### src/rtl/alu_arb_pkg.sv
// Shared types and widths for the ALU arbiter: FSM state encoding and the
// operand/opcode/result widths of the shared 4-bit ALU.
package alu_arb_pkg;

  localparam int ALU_IN_W  = 4;
  localparam int ALU_SEL_W = 2;
  localparam int ALU_OUT_W = 8;

  typedef enum logic [1:0] {
    IDLE,
    EXEC,
    RESP
  } alu_arb_state_t;

endpackage

### src/rtl/alu_arbiter_if.sv
// Bundle of requester, ALU and response signals around the arbiter.
// slave = arbiter side, master = requesters / ALU / result consumer side.
interface alu_arbiter_if
  import alu_arb_pkg::*;
#(
  parameter int NUM_REQ = 4,
  parameter int ID_W    = $clog2(NUM_REQ)
);

  logic [NUM_REQ-1:0]           req_valid;
  logic [NUM_REQ-1:0]           req_ready;
  logic [NUM_REQ*ALU_IN_W-1:0]  req_a;
  logic [NUM_REQ*ALU_IN_W-1:0]  req_b;
  logic [NUM_REQ*ALU_SEL_W-1:0] req_sel;
  logic [ALU_IN_W-1:0]          alu_a;
  logic [ALU_IN_W-1:0]          alu_b;
  logic [ALU_SEL_W-1:0]         alu_sel;
  logic [ALU_OUT_W-1:0]         alu_out;
  logic                         rsp_valid;
  logic                         rsp_ready;
  logic [ALU_OUT_W-1:0]         rsp_data;
  logic [ID_W-1:0]              rsp_id;

  modport slave (
    input  req_valid, req_a, req_b, req_sel, alu_out, rsp_ready,
    output req_ready, alu_a, alu_b, alu_sel, rsp_valid, rsp_data, rsp_id
  );

  modport master (
    output req_valid, req_a, req_b, req_sel, alu_out, rsp_ready,
    input  req_ready, alu_a, alu_b, alu_sel, rsp_valid, rsp_data, rsp_id
  );

endinterface

### src/rtl/alu_arbiter_rr_pick.sv
// Combinational rotating-priority picker: first set bit of req_i at or after
// ptr_i (wrapping), returned one-hot and encoded. ptr_i=0 gives fixed priority.
module rr_pick #(
  parameter int N     = 4,
  parameter int IDX_W = (N > 1) ? $clog2(N) : 1
) (
  input  logic [N-1:0]     req_i,
  input  logic [IDX_W-1:0] ptr_i,
  output logic [N-1:0]     gnt_o,
  output logic [IDX_W-1:0] idx_o,
  output logic             any_o
);

  logic [IDX_W:0] pos;
  logic           found;

  // NOTE: every output and temporary gets a default before the loop so no
  // path leaves a value unassigned, which would infer a latch.
  always_comb begin
    gnt_o = '0;
    idx_o = '0;
    found = 1'b0;
    pos   = '0;
    for (int k = 0; k < N; k++) begin
      pos = {1'b0, ptr_i} + (IDX_W + 1)'(k);
      if (pos >= (IDX_W + 1)'(N)) pos = pos - (IDX_W + 1)'(N);
      if (!found && req_i[pos[IDX_W-1:0]]) begin
        found                  = 1'b1;
        gnt_o[pos[IDX_W-1:0]] = 1'b1;
        idx_o                  = pos[IDX_W-1:0];
      end
    end
  end

  assign any_o = found;

endmodule

### src/rtl/alu_arbiter.sv
// Shares one combinational ALU among NUM_REQ valid/ready requesters.
// Define ALU_ARB_RR_EN for round-robin arbitration; otherwise fixed priority.
module alu_arbiter
  import alu_arb_pkg::*;
#(
  parameter int NUM_REQ = 4,
  parameter int ID_W    = $clog2(NUM_REQ)
) (
  input logic          clk,
  input logic          rst_n,
  alu_arbiter_if.slave bus
);

  alu_arb_state_t       state_q, state_d;
  logic [ALU_IN_W-1:0]  a_q, a_d, b_q, b_d;
  logic [ALU_SEL_W-1:0] sel_q, sel_d;
  logic [ID_W-1:0]      id_q, id_d;
  logic [ALU_OUT_W-1:0] data_q, data_d;

  logic [ID_W-1:0]      ptr;
  logic [NUM_REQ-1:0]   pick_gnt;
  logic [ID_W-1:0]      pick_idx;
  logic                 pick_any;
  logic                 grant;

  logic [ALU_IN_W-1:0]  a_arr   [NUM_REQ];
  logic [ALU_IN_W-1:0]  b_arr   [NUM_REQ];
  logic [ALU_SEL_W-1:0] sel_arr [NUM_REQ];

  for (genvar i = 0; i < NUM_REQ; i++) begin : g_unpack
    assign a_arr[i]   = bus.req_a[i*ALU_IN_W +: ALU_IN_W];
    assign b_arr[i]   = bus.req_b[i*ALU_IN_W +: ALU_IN_W];
    assign sel_arr[i] = bus.req_sel[i*ALU_SEL_W +: ALU_SEL_W];
  end

`ifdef ALU_ARB_RR_EN
  logic [ID_W-1:0] ptr_q, ptr_d;

  always_comb begin
    ptr_d = ptr_q;
    if (grant) ptr_d = (pick_idx == ID_W'(NUM_REQ - 1)) ? '0 : pick_idx + 1'b1;
  end

  always_ff @(posedge clk) begin
    if (!rst_n) ptr_q <= '0;
    else        ptr_q <= ptr_d;
  end

  assign ptr = ptr_q;
`else
  assign ptr = '0;
`endif

  rr_pick #(.N(NUM_REQ), .IDX_W(ID_W)) u_pick (
    .req_i (bus.req_valid),
    .ptr_i (ptr),
    .gnt_o (pick_gnt),
    .idx_o (pick_idx),
    .any_o (pick_any)
  );

  // Gated by rst_n so nothing is accepted while reset is held.
  assign grant = rst_n && (state_q == IDLE) && pick_any;

  always_comb begin
    state_d       = state_q;
    a_d           = a_q;
    b_d           = b_q;
    sel_d         = sel_q;
    id_d          = id_q;
    data_d        = data_q;
    bus.req_ready = '0;
    case (state_q)
      IDLE: if (grant) begin
        bus.req_ready = pick_gnt;
        a_d           = a_arr[pick_idx];
        b_d           = b_arr[pick_idx];
        sel_d         = sel_arr[pick_idx];
        id_d          = pick_idx;
        state_d       = EXEC;
      end
      EXEC: begin
        data_d  = bus.alu_out;
        state_d = RESP;
      end
      RESP: if (bus.rsp_ready) state_d = IDLE;
      default: state_d = IDLE;
    endcase
  end

  // NOTE: state registers use non-blocking assignments so every flop samples
  // its pre-edge value; reset is synchronous, so it lives inside the clocked branch.
  always_ff @(posedge clk) begin
    if (!rst_n) begin
      state_q <= IDLE;
      a_q     <= '0;
      b_q     <= '0;
      sel_q   <= '0;
      id_q    <= '0;
      data_q  <= '0;
    end else begin
      state_q <= state_d;
      a_q     <= a_d;
      b_q     <= b_d;
      sel_q   <= sel_d;
      id_q    <= id_d;
      data_q  <= data_d;
    end
  end

  assign bus.alu_a     = a_q;
  assign bus.alu_b     = b_q;
  assign bus.alu_sel   = sel_q;
  assign bus.rsp_valid = (state_q == RESP);
  assign bus.rsp_data  = data_q;
  assign bus.rsp_id    = id_q;

endmodule

### src/flat_wrapper.sv
// flat-port wrapper written by rule: the top's interface ports become plain ports
module alu_arbiter_flat import alu_arb_pkg::*;
#(
  parameter int NUM_REQ = 4,
  parameter int ID_W    = $clog2(NUM_REQ)
)
  (clk, rst_n, bus_req_valid, bus_req_a, bus_req_b, bus_req_sel, bus_alu_out, bus_rsp_ready, bus_req_ready, bus_alu_a, bus_alu_b, bus_alu_sel, bus_rsp_valid, bus_rsp_data, bus_rsp_id);
  alu_arbiter_if #(.NUM_REQ(NUM_REQ), .ID_W(ID_W)) bus_i ();
  input logic clk;
  input logic rst_n;
  input wire logic [$bits(bus_i.req_valid)-1:0] bus_req_valid;
  input wire logic [$bits(bus_i.req_a)-1:0] bus_req_a;
  input wire logic [$bits(bus_i.req_b)-1:0] bus_req_b;
  input wire logic [$bits(bus_i.req_sel)-1:0] bus_req_sel;
  input wire logic [$bits(bus_i.alu_out)-1:0] bus_alu_out;
  input wire logic [$bits(bus_i.rsp_ready)-1:0] bus_rsp_ready;
  output wire logic [$bits(bus_i.req_ready)-1:0] bus_req_ready;
  output wire logic [$bits(bus_i.alu_a)-1:0] bus_alu_a;
  output wire logic [$bits(bus_i.alu_b)-1:0] bus_alu_b;
  output wire logic [$bits(bus_i.alu_sel)-1:0] bus_alu_sel;
  output wire logic [$bits(bus_i.rsp_valid)-1:0] bus_rsp_valid;
  output wire logic [$bits(bus_i.rsp_data)-1:0] bus_rsp_data;
  output wire logic [$bits(bus_i.rsp_id)-1:0] bus_rsp_id;
  assign bus_i.req_valid = bus_req_valid;
  assign bus_i.req_a = bus_req_a;
  assign bus_i.req_b = bus_req_b;
  assign bus_i.req_sel = bus_req_sel;
  assign bus_i.alu_out = bus_alu_out;
  assign bus_i.rsp_ready = bus_rsp_ready;
  assign bus_req_ready = bus_i.req_ready;
  assign bus_alu_a = bus_i.alu_a;
  assign bus_alu_b = bus_i.alu_b;
  assign bus_alu_sel = bus_i.alu_sel;
  assign bus_rsp_valid = bus_i.rsp_valid;
  assign bus_rsp_data = bus_i.rsp_data;
  assign bus_rsp_id = bus_i.rsp_id;
  alu_arbiter #(.NUM_REQ(NUM_REQ), .ID_W(ID_W)) u_core (.clk(clk), .rst_n(rst_n), .bus(bus_i));
endmodule
### config.mk
export PLATFORM = ihp-sg13g2
export DESIGN_NAME = alu_arbiter_flat
export DESIGN_NICKNAME = d
export VERILOG_FILES = /design/src/rtl/alu_arb_pkg.sv /design/src/rtl/alu_arbiter_if.sv /design/src/rtl/alu_arbiter_rr_pick.sv /design/src/rtl/alu_arbiter.sv /design/src/flat_wrapper.sv
export SDC_FILE = /design/constraint.sdc
export NUM_CORES = 1
export LEC_CHECK = 0
export BUFFER_PORTS_ARGS = -buffer_cell sg13g2_buf_1
export CAP_MARGIN = 20
export CELL_PAD_IN_SITES_DETAIL_PLACEMENT = 1
export CELL_PAD_IN_SITES_GLOBAL_PLACEMENT = 2
export CORE_AREA = 18 18 91 148
export DETAILED_ROUTE_END_ITERATION = 10
export DIE_AREA = 0 0 109 166
export PLACE_DENSITY = 0.81
export SLEW_MARGIN = 20
export SYNTH_ARGS = -nofsm -noshare
export SYNTH_HDL_FRONTEND = slang
export SYNTH_SLANG_ARGS = --single-unit
### constraint.sdc
create_clock -name clk -period 0.9 [get_ports clk]
set_input_delay 0.135 -clock clk [delete_from_list [all_inputs] [get_ports clk]]
set_output_delay 0.135 -clock clk [all_outputs]
set_load 0.01 [all_outputs]
## Word-level counts from Yosys, hierarchy flattened

Index checks and enable logic that the tools add are counted.

| storage, ports and cells | value |
|---|---|
| output and inout port bits | 25 |
| bits in registers | 22 |
| input bits | 55 |
| logic and storage cells | 48 |

| operators by class | value |
|---|---|
| bitwise operators | 1 |
| $lt $le $gt $ge | 1 |
| mux-type cells | 25 |
| reduce and logical (&&, ||, !) cells | 11 |
| equal/unequal tests | 4 |

Operators by type and width:

| kind | number |
|---|---|
| two-way mux 4 bit | 7 |
| binary-select mux 4 bit (select 2 bit) | 2 |
| two-way mux 2 bit | 7 |
| two-way mux 1 bit | 6 |
| one-hot mux 2 bit (3 select lines) | 1 |
| logical AND 1 bit | 5 |
| binary-select mux 2 bit (select 2 bit) | 1 |
| AND reduction 2 bit | 2 |
| >= comparator 3 bit, second input constant | 1 |
| zero test 1 bit | 3 |
| two-way mux 3 bit | 1 |
| NOT 2 -> 3 bit | 1 |
| equality test 2 x 1 -> 1 bit, second input constant | 1 |
| equality test 2 bit, second input constant | 1 |
| zero test 2 bit | 1 |
| inequality test 2 x 1 -> 1 bit, second input constant | 1 |
| inequality test 2 bit, second input constant | 1 |

## Depth between registers and ports, before layout

Gate-level depths: netlist of the first run.

| logic depth | value |
|---|---|
| depth in word-level cells | 14 |
| gate-level depth with buffers | 5 |
| gate-level depth less buffers | 4 |

## By module

Synthesis of the first run repeated with hierarchy kept, for this count alone.

| unflattened totals | value |
|---|---|
| cell total of the unflattened synthesis | 124 |
| area total of the unflattened synthesis | 2,493.0 µm² |

By module, submodules not included:

| module | area an instance (µm²) | sequential area each (µm²) | instances | cells an instance |
|---|---|---|---|---|
| alu_arbiter | 2,180.9 | 1,077.8 | 1 | 92 |
| rr_pick | 312.1 | 0.0 | 1 | 32 |

## Worst setup path before layout of the first run

OpenSTA, ideal clock, no wires.

| timing path | value |
|---|---|
| kind | register to register |
| start | register u_core.state_q[1] |
| end | register u_core.id_q[0] (netlist: u_core.bus.rsp_id[0]) |
| period minus slack after synthesis | 0.775 ns |
| data required time | 0.774 ns |
| slack | 0.125 ns |
| path buffers | 1 |
| library setup time | 0.126 ns |
| cell stages (with the launch flop) | 6 |
| arrival time | 0.649 ns |
| path through | dfrbpq_1 nor2_2 nand3_1 buf_4 nand2b_1 a21oi_1 |

| on the way | value |
|---|---|
| word-level cells in the longest chain between the ends | 4 |

Ends and longest elaborated chain:

| what | RTL line | source |
|---|---|---|
| start: declaration | alu_arbiter.sv:14 | `alu_arb_state_t state_q, state_d;` |
| start signal: assignment | alu_arbiter.sv:102 | `state_q <= state_d;` |
| zero test 2 bit * | alu_arbiter.sv:63, alu_arbiter.sv:73 |  |
| logical AND 1 bit (2 in a row) | alu_arbiter.sv:63 | `assign grant = rst_n && (state_q == IDLE) && pick_any;` |
| AND reduction 2 bit (no source line) * | - |  |
| end signal: assignment | alu_arbiter.sv:106 | `id_q <= id_d;` |
| end: declaration | alu_arbiter.sv:17 | `logic [ID_W-1:0] id_q, id_d;` |

Mark *: on every way between the ends. The rest lies on a longest branch, timed or not.
A chain may end at the register's enable or synchronous reset.

## Worst setup path after layout of the first run

| timing path | value |
|---|---|
| start | register u_core.state_q[0] |
| end | output port bus_req_ready[1] |

| on the way | value |
|---|---|
| word-level cells in the longest chain between the ends | 5 |

Ends and longest elaborated chain:

| what | RTL line | source |
|---|---|---|
| zero test 2 bit * | alu_arbiter.sv:63, alu_arbiter.sv:73 |  |
| logical AND 1 bit (2 in a row) | alu_arbiter.sv:63 |  |
| two-way mux 4 bit | alu_arbiter.sv:74 | `IDLE: if (grant) begin` |
| two-way mux 4 bit * | alu_arbiter.sv:73 | `case (state_q)` |
| end: declaration | flat_wrapper.sv:17 | `output wire logic [$bits(bus_i.req_ready)-1:0] bus_req_ready;` |

Marked as above.

==> impl_results.html, run 1 <==
<table>
<tr><th>Metric</th><th>Value</th></tr>
<tr><th colspan="2">Yosys</th></tr>
<tr><td>Top_reg_cell synth</td><td>sg13g2_dfrbpq_1</td></tr>
<tr><td>Synthesized flop and latch total</td><td>22</td></tr>
<tr><td>Share of the yosys chip area belonging to registers</td><td>0.440</td></tr>
<tr><td>Dominant combinational cell family by area after synthesis</td><td>compound AO/OA/AOI/OAI gates</td></tr>
<tr><td>Simple-gate share of the synthesized area</td><td>0.196</td></tr>
<tr><td>Largest cells by area after synthesis</td><td>sg13g2_dfrbpq_1 44%, sg13g2_a21o_1 8.3%, sg13g2_o21ai_1 6.7%</td></tr>
<tr><td>Post-synthesis average cell area</td><td>14.8 um^2</td></tr>
<tr><td>Post-Synthesis Cells</td><td>166</td></tr>
<tr><td>Share of the synthesized area in the top cell type</td><td>0.440</td></tr>
<tr><td>Distinct cells, synth</td><td>24</td></tr>
<tr><td>Most area-hungry cell type in the Yosys netlist</td><td>sg13g2_dfrbpq_1</td></tr>
<tr><td>Yosys warning count</td><td>1</td></tr>
<tr><td>Area of the mapped netlist</td><td>0.00245 mm^2</td></tr>
<tr><td>Xor/xnor cell area share of the yosys netlist</td><td>0</td></tr>
<tr><td>Area fraction in compound gates after synthesis</td><td>0.259</td></tr>
<tr><td>Multiplexer area fraction after synthesis</td><td>0</td></tr>
<tr><th colspan="2">STA</th></tr>
<tr><td>Number of max-fanout violations in the final report</td><td>0</td></tr>
<tr><td>Aggregate negative setup slack</td><td>-0.321 ns</td></tr>
<tr><td>Final hold violation count</td><td>0</td></tr>
<tr><td>F_max</td><td>1020 MHz</td></tr>
<tr><td>Relative slew slack</td><td>0.914</td></tr>
<tr><td>Max-slew violation count</td><td>0</td></tr>
<tr><td>Final setup slack of the worst path</td><td>-0.0766 ns</td></tr>
<tr><td>Setup repair after global routing missed its margin</td><td>yes</td></tr>
<tr><td>Fin Hold WS</td><td>0.114 ns</td></tr>
<tr><td>Worst Clk Skew</td><td>0.00182 ns</td></tr>
<tr><td># setup viols final</td><td>11</td></tr>
<tr><td>Crit share post-route</td><td>1.09</td></tr>
<tr><td>Final period demand of the worst path</td><td>0.977 ns</td></tr>
<tr><td>Slew at the pin closest to its max-slew limit</td><td>0.215 ns</td></tr>
<tr><th colspan="2">Drt</th></tr>
<tr><td>Total wire length after detailed routing</td><td>7050 um</td></tr>
<tr><td>Residual DRC count</td><td>0</td></tr>
<tr><td>WL per Instance</td><td>22.8 um</td></tr>
<tr><td>ANT nets after route</td><td>0</td></tr>
<tr><td>Detailed-route via count</td><td>1542</td></tr>
<tr><td>Number of design-rule violations left by the first detailed-router iteration</td><td>57</td></tr>
<tr><td>Drt via density</td><td>4.99</td></tr>
<tr><td>Detailed Routing Iterations Pass 1</td><td>4</td></tr>
<tr><th colspan="2">Clock tree</th></tr>
<tr><td>Clock network latency to the later pin of the worst-skew pair</td><td>0.19 ns</td></tr>
<tr><td>Largest buffer count on any clock path</td><td>2</td></tr>
<tr><td>Clock tree from TritonCTS</td><td>done</td></tr>
<tr><td>H-tree lvl count</td><td>2</td></tr>
<tr><td>Hold buffer count at cts</td><td>0</td></tr>
<tr><td>Clock slew at reported path FFs</td><td>0.04 ns</td></tr>
<tr><td>Clock Sink Count</td><td>22</td></tr>
<tr><td>TritonCTS Buffers</td><td>5</td></tr>
<tr><td>Buffer cell driving the clock tree root</td><td>sg13g2_buf_4</td></tr>
<tr><th colspan="2">Critical path</th></tr>
<tr><td>Critical path's most frequent cell</td><td>sg13g2_buf_2</td></tr>
<tr><td>Startpoint of the most critical register-to-register path</td><td>u_core.state_q[0]$_SDFFE_PN0P_</td></tr>
<tr><td>Worst setup endpoint</td><td>bus_req_ready[1]</td></tr>
<tr><td>Capturing point of the worst reg2reg path</td><td>u_core.bus.alu_a[0]$_SDFFE_PN0P_</td></tr>
<tr><td>Ordered list of cells on the worst path</td><td>nor2_2, buf_2, nand2_2, nor3_2, buf_2</td></tr>
<tr><td>Signal arrival time at the worst endpoint</td><td>0.84 ns</td></tr>
<tr><td>Type of destination of the critical path</td><td>output port</td></tr>
<tr><td>Required @ worst endpoint</td><td>0.76 ns</td></tr>
<tr><td>Worst Setup Path Type</td><td>flip-flop to output port</td></tr>
<tr><td>Flop-to-flop setup slack</td><td>-0.02 ns</td></tr>
<tr><td>CP max-delay cell</td><td>sg13g2_dfrbpq_2</td></tr>
<tr><td>Critical path startpoint category</td><td>flip-flop</td></tr>
<tr><td>Origin of the worst setup path</td><td>u_core.state_q[0]$_SDFFE_PN0P_</td></tr>
<tr><td>Peak fanout along the critical path</td><td>4</td></tr>
<tr><td>Crit path largest cell delay</td><td>0.20 ns</td></tr>
<tr><td>Cell count of the worst reg-to-reg path</td><td>6</td></tr>
<tr><th colspan="2">Die</th></tr>
<tr><td>Die span in x</td><td>109 um</td></tr>
<tr><td>Starting density of the core</td><td>0.263</td></tr>
<tr><td>Floorplan die height</td><td>166 um</td></tr>
<tr><td>Std-Cell Core Area</td><td>0.00932 mm^2</td></tr>
<tr><td>Row count</td><td>34</td></tr>
<tr><td>Overall die area</td><td>0.0181 mm^2</td></tr>
<tr><td>Num ports</td><td>80</td></tr>
<tr><td>Tap cells</td><td>0</td></tr>
<tr><th colspan="2">Power and ir drop</th></tr>
<tr><td>Fraction of power consumed by sequential logic</td><td>0.608</td></tr>
<tr><td>NetSw</td><td>0.508 mW</td></tr>
<tr><td>Internal power</td><td>1.92 mW</td></tr>
<tr><td>Switching Fraction</td><td>0.209</td></tr>
<tr><td>Power density over the cells</td><td>658 mW/mm^2</td></tr>
<tr><td>Proportion of power drawn by the clock network</td><td>0.177</td></tr>
<tr><td>Peak VDD IR</td><td>13.9 mV</td></tr>
<tr><td>Part of the total power dissipated in combinational logic</td><td>0.216</td></tr>
<tr><td>Leakage Power</td><td>337 nW</td></tr>
<tr><th colspan="2">Cells and area</th></tr>
<tr><td>Post-layout instance count excluding filler cells</td><td>309</td></tr>
<tr><td>Area overhead of the layout relative to synthesis</td><td>50.8%</td></tr>
<tr><td>Register cell area after layout</td><td>0.00108 mm^2</td></tr>
<tr><td>Post-route standard cell area excluding fillers</td><td>0.00369 mm^2</td></tr>
<tr><td># nets final</td><td>364</td></tr>
<tr><td>Area occupied by multi-input gates</td><td>0.00120 mm^2</td></tr>
<tr><td>Count of antenna diodes in the layout</td><td>0</td></tr>
<tr><td>Fraction of layout cells with a size suffix above 1</td><td>0.152</td></tr>
<tr><td>Layout fillers</td><td>723</td></tr>
<tr><td>Post-Route Utilization</td><td>0.397</td></tr>
<tr><th colspan="2">Global routing</th></tr>
<tr><td>Largest net degree at the start of global routing</td><td>9</td></tr>
<tr><td>First-pass GRT wire length</td><td>11100 um</td></tr>
<tr><td>Number of global-route vias before repair</td><td>1656</td></tr>
<tr><td>Metal2 layer usage reported by global route</td><td>0.169</td></tr>
<tr><td>Metal3 track demand over resource in global routing</td><td>0.0672</td></tr>
<tr><td>GR peak layer</td><td>Metal2</td></tr>
<tr><td>Fraction of Metal4 tracks used by global routing</td><td>0</td></tr>
<tr><td>Leftover overflow at the end of global routing</td><td>0</td></tr>
<tr><td>Antenna violations before repair</td><td>0</td></tr>
<tr><td>Combined global-route utilization of all metal layers</td><td>0.0557</td></tr>
<tr><th colspan="2">Placement</th></tr>
<tr><td>Routability-driven placement congestion ratio</td><td>0.524</td></tr>
<tr><td>Input/output buffers</td><td>79</td></tr>
<tr><td>Detailed placer's ending HPWL</td><td>6040 um</td></tr>
<tr><td>Placed cell areas</td><td>0.00336 mm^2</td></tr>
<tr><td>Number of placed cells counting well taps</td><td>291</td></tr>
<tr><th colspan="2">Job</th></tr>
<tr><td>Max-Cap Viols</td><td>0</td></tr>
<tr><th colspan="2">Run status</th></tr>
<tr><td>Outcome</td><td>finished with violations</td></tr>
<tr><td>Violations in the final reports</td><td>negative setup slack</td></tr>
<tr><th colspan="2">Worst hold path</th></tr>
<tr><td>Launch instance of the worst min-delay path</td><td>bus_alu_out[5]</td></tr>
<tr><td>Worst min-delay path category</td><td>input pin to flip-flop</td></tr>
</table>
state kept, by name, indices dropped and copies added, names as in the netlist:
signal and flops:
u_core.bus.alu_a 4, u_core.bus.alu_b 4, u_core.bus.alu_sel 2, u_core.bus.rsp_data 8
u_core.bus.rsp_id 2, u_core.state_q 2
worst min-delay path by stage:
stage | end | slack [ns] | cells past startpoint
floorplan | u_core.bus.rsp_data[0]$_SDFFE_PN0P_ | 0.24 | 2
global placement | u_core.bus.alu_sel[1]$_SDFFE_PN0P_ | 0.27 | 2
detailed placement | u_core.bus.alu_sel[0]$_SDFFE_PN0P_ | 0.28 | 2
CTS | u_core.bus.rsp_data[1]$_SDFFE_PN0P_ | 0.11 | 3
global route | u_core.bus.rsp_data[6]$_SDFFE_PN0P_ | 0.11 | 3
finish | u_core.bus.rsp_data[5]$_SDFFE_PN0P_ | 0.11 | 3
power by group through the flow:
| stage | clock network (mW) | logic [mW] | registers (mW) |
|---|---|---|---|
| floorplan | 0 | 0.218 | 1.51 |
| global placement | 0 | 0.437 | 1.49 |
| detailed placement | 0 | 0.440 | 1.49 |
| CTS | 0.448 | 0.481 | 1.48 |
| global route | 0.493 | 0.590 | 1.49 |
| finish | 0.430 | 0.524 | 1.48 |
cell usage in the layout (no fill, tap or decap):
master           instances
sg13g2_buf_1           106
sg13g2_inv_1            25
sg13g2_tiehi            22
sg13g2_dfrbpq_1         20
sg13g2_o21ai_1          18
sg13g2_a21o_1           16
sg13g2_buf_2            14
sg13g2_nand2b_1         13
sg13g2_a221oi_1         11
sg13g2_nand3_1          10
sg13g2_a21oi_1           7
sg13g2_buf_4             7
sg13g2_nand2_2           5
sg13g2_nand2_1           5
sg13g2_a21oi_2           5
sg13g2_buf_8             5
sg13g2_nor3_2            3
sg13g2_and4_1            3
sg13g2_nor2b_2           3
sg13g2_nor2_2            2
sg13g2_dfrbpq_2          2
sg13g2_or2_1             1
sg13g2_or3_1             1
sg13g2_nor3_1            1
sg13g2_nor4_2            1
sg13g2_or4_1             1
sg13g2_nand3b_1          1
sg13g2_nor2_1            1
worst max-delay path, delay by kind of cell (launching register included):
| kind | cells | cell delay, ns |
|---|---|---|
| flip-flops | 1 | 0.20 |
| buffers and inverters | 2 | 0.20 |
| AND/OR/NAND/NOR | 3 | 0.25 |
kinds of logic after synthesis:
family / after synthesis
compound gates: 57
simple gates: 51
buf+inv: 35
flops: 22
other cells: 1
routing by layer:
| layer | part of all wire | wire [um] |
|---|---|---|
| Metal2 | 0.65 | 4570 |
| Metal3 | 0.35 | 2460 |
| Metal4 | 0.0031 | 22 |
| Metal5 | 0 | 0 |
synth_stat cells (all sizes together), types with 3 or more instances:
master	instances
inv	23
buf	12
nand3	10
nand2b	13
a21oi	12
and4	3
dfrbpq	22
a221oi	11
nor3	4
nor2	3
nor2b	3
nand2	10
o21ai	18
a21o	16
area by class of cell:
class	count	share of cell area
multi-input combinational	108	0.325
clock inverter	2	0.00295
sequential	22	0.293
timing repair buffer	127	0.282
clock buffer	5	0.0196
inverter	23	0.0339
tie	22	0.0432
per-stage QoR:
| stage | power [mW] | setup WS (ns) |
|---|---|---|
| floorplan | 1.73 | 0.125 |
| global placement | 1.93 | -0.0680 |
| detailed placement | 1.93 | -0.119 |
| CTS | 2.41 | -0.0889 |
| global route | 2.57 | -0.157 |
| finish | 2.43 | -0.0766 |
repair_timing:
action | 4_1_cts | 5_1_grt
endpoints found under the hold margin | 0 | 0
setup buffers | 9 | 3
gates resized for setup | 18 | 18
endpoints found under the setup margin | 7 | 26
pin swaps | 9 | 11
Power figures use the tool's default switching activity.
==> inputs of run 2 (changes only) <==
--- a/config.mk
+++ b/config.mk
@@ -8,11 +8,11 @@
 export BUFFER_PORTS_ARGS = -buffer_cell sg13g2_buf_1
 export CAP_MARGIN = 20
 export CELL_PAD_IN_SITES_DETAIL_PLACEMENT = 1
-export CELL_PAD_IN_SITES_GLOBAL_PLACEMENT = 2
-export CORE_AREA = 18 18 91 148
+export CELL_PAD_IN_SITES_GLOBAL_PLACEMENT = 1
+export CORE_AREA = 18 18 88 142
 export DETAILED_ROUTE_END_ITERATION = 10
-export DIE_AREA = 0 0 109 166
-export PLACE_DENSITY = 0.81
+export DIE_AREA = 0 0 106 160
+export PLACE_DENSITY = 0.72
 export SLEW_MARGIN = 20
 export SYNTH_ARGS = -nofsm -noshare
 export SYNTH_HDL_FRONTEND = slang
==> run 2 against run 1 <==
The run still ends with negative setup slack unresolved. Non-clock buffer count grew 2. Clock-buffer cell count is the same. Clock skew is essentially flat. Sequential share of layout area is essentially flat. Worst setup slack lost 0.014 ns. First-iteration DRC count grew 61%. Combinational power is essentially flat. Largest cell class unchanged.
==> impl_results.html, run 2 (synthesis results as in run 1) <==
<table>
<tr><th>Metric</th><th>Value</th></tr>
<tr><th colspan="2">Cells and area</th></tr>
<tr><td>Most common cell after layout, fill and taps aside</td><td>sg13g2_buf_1 (unchanged)</td></tr>
<tr><td>Count of antenna diodes in the layout</td><td>0 (unchanged)</td></tr>
<tr><td>Fraction of layout cells with a size suffix above 1</td><td>0.125 (was 0.152)</td></tr>
<tr><td>Most used cells in the layout excluding fill and tap cells</td><td>107 x sg13g2_buf_1, 25 x sg13g2_inv_1, 22 x sg13g2_tiehi, 20 x sg13g2_dfrbpq_1, 18 x sg13g2_o21ai_1 (was 106 x sg13g2_buf_1, 25 x sg13g2_inv_1, 22 x sg13g2_tiehi, 20 x sg13g2_dfrbpq_1, 18 x sg13g2_o21ai_1)</td></tr>
<tr><td>Area overhead of the layout relative to synthesis</td><td>51.0% (was 50.8%)</td></tr>
<tr><td>Post-route standard cell area excluding fillers</td><td>0.00370 mm^2 (was 0.00369 mm^2)</td></tr>
<tr><td># nets final</td><td>366 (was 364)</td></tr>
<tr><td>Number of flip-flops under the largest register name</td><td>8 (unchanged)</td></tr>
<tr><td>Post-layout instance count excluding filler cells</td><td>311 (was 309)</td></tr>
<tr><td>Layout fillers</td><td>665 (was 723)</td></tr>
<tr><th colspan="2">Drt</th></tr>
<tr><td>Number of design-rule violations left by the first detailed-router iteration</td><td>92 (was 57)</td></tr>
<tr><td>WL per Instance</td><td>23.5 um (was 22.8 um)</td></tr>
<tr><td>Detailed-route via count</td><td>1565 (was 1542)</td></tr>
<tr><td>Drt via density</td><td>5.03 (was 4.99)</td></tr>
<tr><td>ANT nets after route</td><td>0 (unchanged)</td></tr>
<tr><td>Residual DRC count</td><td>0 (unchanged)</td></tr>
<tr><td>Detailed Routing Iterations Pass 1</td><td>4 (unchanged)</td></tr>
<tr><td>Total wire length after detailed routing</td><td>7290 um (was 7050 um)</td></tr>
<tr><th colspan="2">Die</th></tr>
<tr><td>Floorplan die height</td><td>160 um (was 166 um)</td></tr>
<tr><td>Std-Cell Core Area</td><td>0.00842 mm^2 (was 0.00932 mm^2)</td></tr>
<tr><td>Row count</td><td>32 (was 34)</td></tr>
<tr><td>Overall die area</td><td>0.0170 mm^2 (was 0.0181 mm^2)</td></tr>
<tr><td>Num ports</td><td>80 (unchanged)</td></tr>
<tr><td>Tap cells</td><td>0 (unchanged)</td></tr>
<tr><td>Starting density of the core</td><td>0.291 (was 0.263)</td></tr>
<tr><td>Die span in x</td><td>106 um (was 109 um)</td></tr>
<tr><th colspan="2">Placement</th></tr>
<tr><td>Number of placed cells counting well taps</td><td>290 (was 291)</td></tr>
<tr><td>Detailed placer's ending HPWL</td><td>6160 um (was 6040 um)</td></tr>
<tr><td>Routability-driven placement congestion ratio</td><td>0.521 (was 0.524)</td></tr>
<tr><td>Input/output buffers</td><td>79 (unchanged)</td></tr>
<tr><td>Placed cell areas</td><td>0.00340 mm^2 (was 0.00336 mm^2)</td></tr>
<tr><th colspan="2">Worst hold path</th></tr>
<tr><td>Worst min-delay path category</td><td>input pin to flip-flop (unchanged)</td></tr>
<tr><td>Launch instance of the worst min-delay path</td><td>bus_alu_out[3] (was bus_alu_out[5])</td></tr>
<tr><th colspan="2">Clock tree</th></tr>
<tr><td>TritonCTS Buffers</td><td>5 (unchanged)</td></tr>
<tr><td>Clock network latency to the later pin of the worst-skew pair</td><td>0.19 ns (about the same)</td></tr>
<tr><td>Hold buffer count at cts</td><td>0 (unchanged)</td></tr>
<tr><td>Clock Sink Count</td><td>22 (unchanged)</td></tr>
<tr><td>Clock slew at reported path FFs</td><td>0.04 ns (about the same)</td></tr>
<tr><td>H-tree lvl count</td><td>2 (unchanged)</td></tr>
<tr><td>Buffer cell driving the clock tree root</td><td>sg13g2_buf_4 (unchanged)</td></tr>
<tr><td>Clock tree from TritonCTS</td><td>done (unchanged)</td></tr>
<tr><td>Largest buffer count on any clock path</td><td>2 (unchanged)</td></tr>
<tr><th colspan="2">Critical path</th></tr>
<tr><td>Flop-to-flop setup slack</td><td>-0.03 ns (was -0.02 ns)</td></tr>
<tr><td>Crit path largest cell delay</td><td>0.20 ns (about the same)</td></tr>
<tr><td>Cell count of the worst reg-to-reg path</td><td>7 (was 6)</td></tr>
<tr><td>Ordered list of cells on the worst path</td><td>nor2_2, buf_2, nand2_2, nor3_2, buf_2 (unchanged)</td></tr>
<tr><td>Startpoint of the most critical register-to-register path</td><td>u_core.state_q[1]$_SDFFE_PN0P_ (was u_core.state_q[0]$_SDFFE_PN0P_)</td></tr>
<tr><td>Critical path startpoint category</td><td>flip-flop (unchanged)</td></tr>
<tr><td>Signal arrival time at the worst endpoint</td><td>0.86 ns (was 0.84 ns)</td></tr>
<tr><td>Peak fanout along the critical path</td><td>4 (unchanged)</td></tr>
<tr><td>Required @ worst endpoint</td><td>0.76 ns (about the same)</td></tr>
<tr><td>Type of destination of the critical path</td><td>output port (unchanged)</td></tr>
<tr><td>Origin of the worst setup path</td><td>u_core.state_q[1]$_SDFFE_PN0P_ (was u_core.state_q[0]$_SDFFE_PN0P_)</td></tr>
<tr><td>CP max-delay cell</td><td>sg13g2_dfrbpq_2 (unchanged)</td></tr>
<tr><td>Capturing point of the worst reg2reg path</td><td>u_core.bus.alu_b[1]$_SDFFE_PN0P_ (was u_core.bus.alu_a[0]$_SDFFE_PN0P_)</td></tr>
<tr><td>Top Family by Delay on Critical Path</td><td>simple AND/OR/NAND/NOR gates (unchanged)</td></tr>
<tr><td>Critical path's most frequent cell</td><td>sg13g2_buf_2 (unchanged)</td></tr>
<tr><td>Worst setup endpoint</td><td>bus_req_ready[1] (unchanged)</td></tr>
<tr><td>Critical path buffers and inverters</td><td>2 (unchanged)</td></tr>
<tr><td>CP Depth</td><td>5 (unchanged)</td></tr>
<tr><td>Worst Setup Path Type</td><td>flip-flop to output port (unchanged)</td></tr>
<tr><th colspan="2">Global routing</th></tr>
<tr><td>Leftover overflow at the end of global routing</td><td>0 (unchanged)</td></tr>
<tr><td>Combined global-route utilization of all metal layers</td><td>0.0582 (was 0.0557)</td></tr>
<tr><td>Largest net degree at the start of global routing</td><td>9 (unchanged)</td></tr>
<tr><td>Antenna violations before repair</td><td>0 (unchanged)</td></tr>
<tr><td>Number of global-route vias before repair</td><td>1534 (was 1656)</td></tr>
<tr><td>First-pass GRT wire length</td><td>10600 um (was 11100 um)</td></tr>
<tr><th colspan="2">Job</th></tr>
<tr><td>Max-Cap Viols</td><td>0 (unchanged)</td></tr>
<tr><th colspan="2">STA</th></tr>
<tr><td>Fin Hold WS</td><td>0.111 ns (was 0.114 ns)</td></tr>
<tr><td>Setup repair after global routing missed its margin</td><td>yes (unchanged)</td></tr>
<tr><td>Final setup slack of the worst path</td><td>-0.0908 ns (was -0.0766 ns)</td></tr>
<tr><td>Final period demand of the worst path</td><td>0.991 ns (was 0.977 ns)</td></tr>
<tr><td>Slew at the pin closest to its max-slew limit</td><td>0.172 ns (was 0.215 ns)</td></tr>
<tr><td>Aggregate negative setup slack</td><td>-0.369 ns (was -0.321 ns)</td></tr>
<tr><td>Relative slew slack</td><td>0.932 (was 0.914)</td></tr>
<tr><td>Final hold violation count</td><td>0 (unchanged)</td></tr>
<tr><td>Max-slew violation count</td><td>0 (unchanged)</td></tr>
<tr><td>Number of max-fanout violations in the final report</td><td>0 (unchanged)</td></tr>
<tr><td>Worst Clk Skew</td><td>0.00214 ns (was 0.00182 ns)</td></tr>
<tr><td># setup viols final</td><td>14 (was 11)</td></tr>
<tr><td>F_max</td><td>1010 MHz (was 1020 MHz)</td></tr>
<tr><td>Crit share post-route</td><td>1.10 (was 1.09)</td></tr>
<tr><th colspan="2">Run status</th></tr>
<tr><td>Violations in the final reports</td><td>negative setup slack (unchanged)</td></tr>
<tr><td>Outcome</td><td>finished with violations (unchanged)</td></tr>
<tr><th colspan="2">Power and ir drop</th></tr>
<tr><td>Peak VDD IR</td><td>3.01 mV (was 13.9 mV)</td></tr>
<tr><td>Leakage Power</td><td>278 nW (was 337 nW)</td></tr>
<tr><td>Power density over the cells</td><td>660 mW/mm^2 (was 658 mW/mm^2)</td></tr>
<tr><td>Final total power</td><td>2.44 mW (was 2.43 mW)</td></tr>
</table>
[run 2: cell count changes in the layout (fill, tap and decap cells not counted), sizes merged]
cell,change
buf,+2
[run 2: cell type report]
cell class	count	area, um^2	area share
Clock buffer	5	72.6	0.0196
Clock inverter	2	10.9	0.00294
Inverter	23	125	0.0339
Multi-Input combinational cell	108	1160	0.314
Sequential cell	22	1080	0.292
Tie cell	22	160	0.0432
Timing Repair Buffer	129	1090	0.294
[run 2: tightest hold or removal path, delay by kind of cell]
| kind | cells | cell delay [ns] |
|---|---|---|
| AO/OA/AOI/OAI | 1 | 0.05 |
| buffers and inverters | 1 | 0.05 |
| AND/OR/NAND/NOR | 1 | 0.03 |
[run 2: where the power goes]
| part | internal [mW] | total (mW) | switching (mW) |
|---|---|---|---|
| Combinational | 0.268 | 0.527 | 0.258 |
| Clock | 0.212 | 0.434 | 0.222 |
| Sequential | 1.45 | 1.48 | 0.0324 |
| Total | 1.93 | 2.44 | 0.513 |
[run 2: worst min-delay path by stage]
stage | to | cells after the start
2_1_floorplan | u_core.bus.rsp_data[0]$_SDFFE_PN0P_ | 2
3_3_place_gp | u_core.bus.alu_sel[1]$_SDFFE_PN0P_ | 2
3_5_place_dp | u_core.bus.alu_a[1]$_SDFFE_PN0P_ | 2
4_1_cts | u_core.bus.rsp_data[4]$_SDFFE_PN0P_ | 3
5_1_grt | u_core.bus.rsp_data[0]$_SDFFE_PN0P_ | 3
6_report | u_core.bus.rsp_data[3]$_SDFFE_PN0P_ | 3
[run 2: through the flow]
| step | setup slack (ns) | utilization |
|---|---|---|
| after floorplan | 0.125 | - |
| after global placement | -0.105 | 0.404 |
| after detailed placement | -0.166 | 0.404 |
| after CTS | -0.0899 | 0.423 |
| after global routing | -0.155 | 0.439 |
| final | -0.0908 | 0.439 |
[run 2: timing repair]
item                       CTS  global route
gates resized for setup     11            12
setup endpoints to repair   11            16
pin swaps                    4             9
setup buffers                4            10
[run 2: routing by layer]
layer   GRT usage  up-vias  wire length (um)
Metal3     0.0733       24              2580
Metal1          -      864                 -
Metal4          0        0               106
Metal5          0        -                 0
Metal2      0.169      677              4610
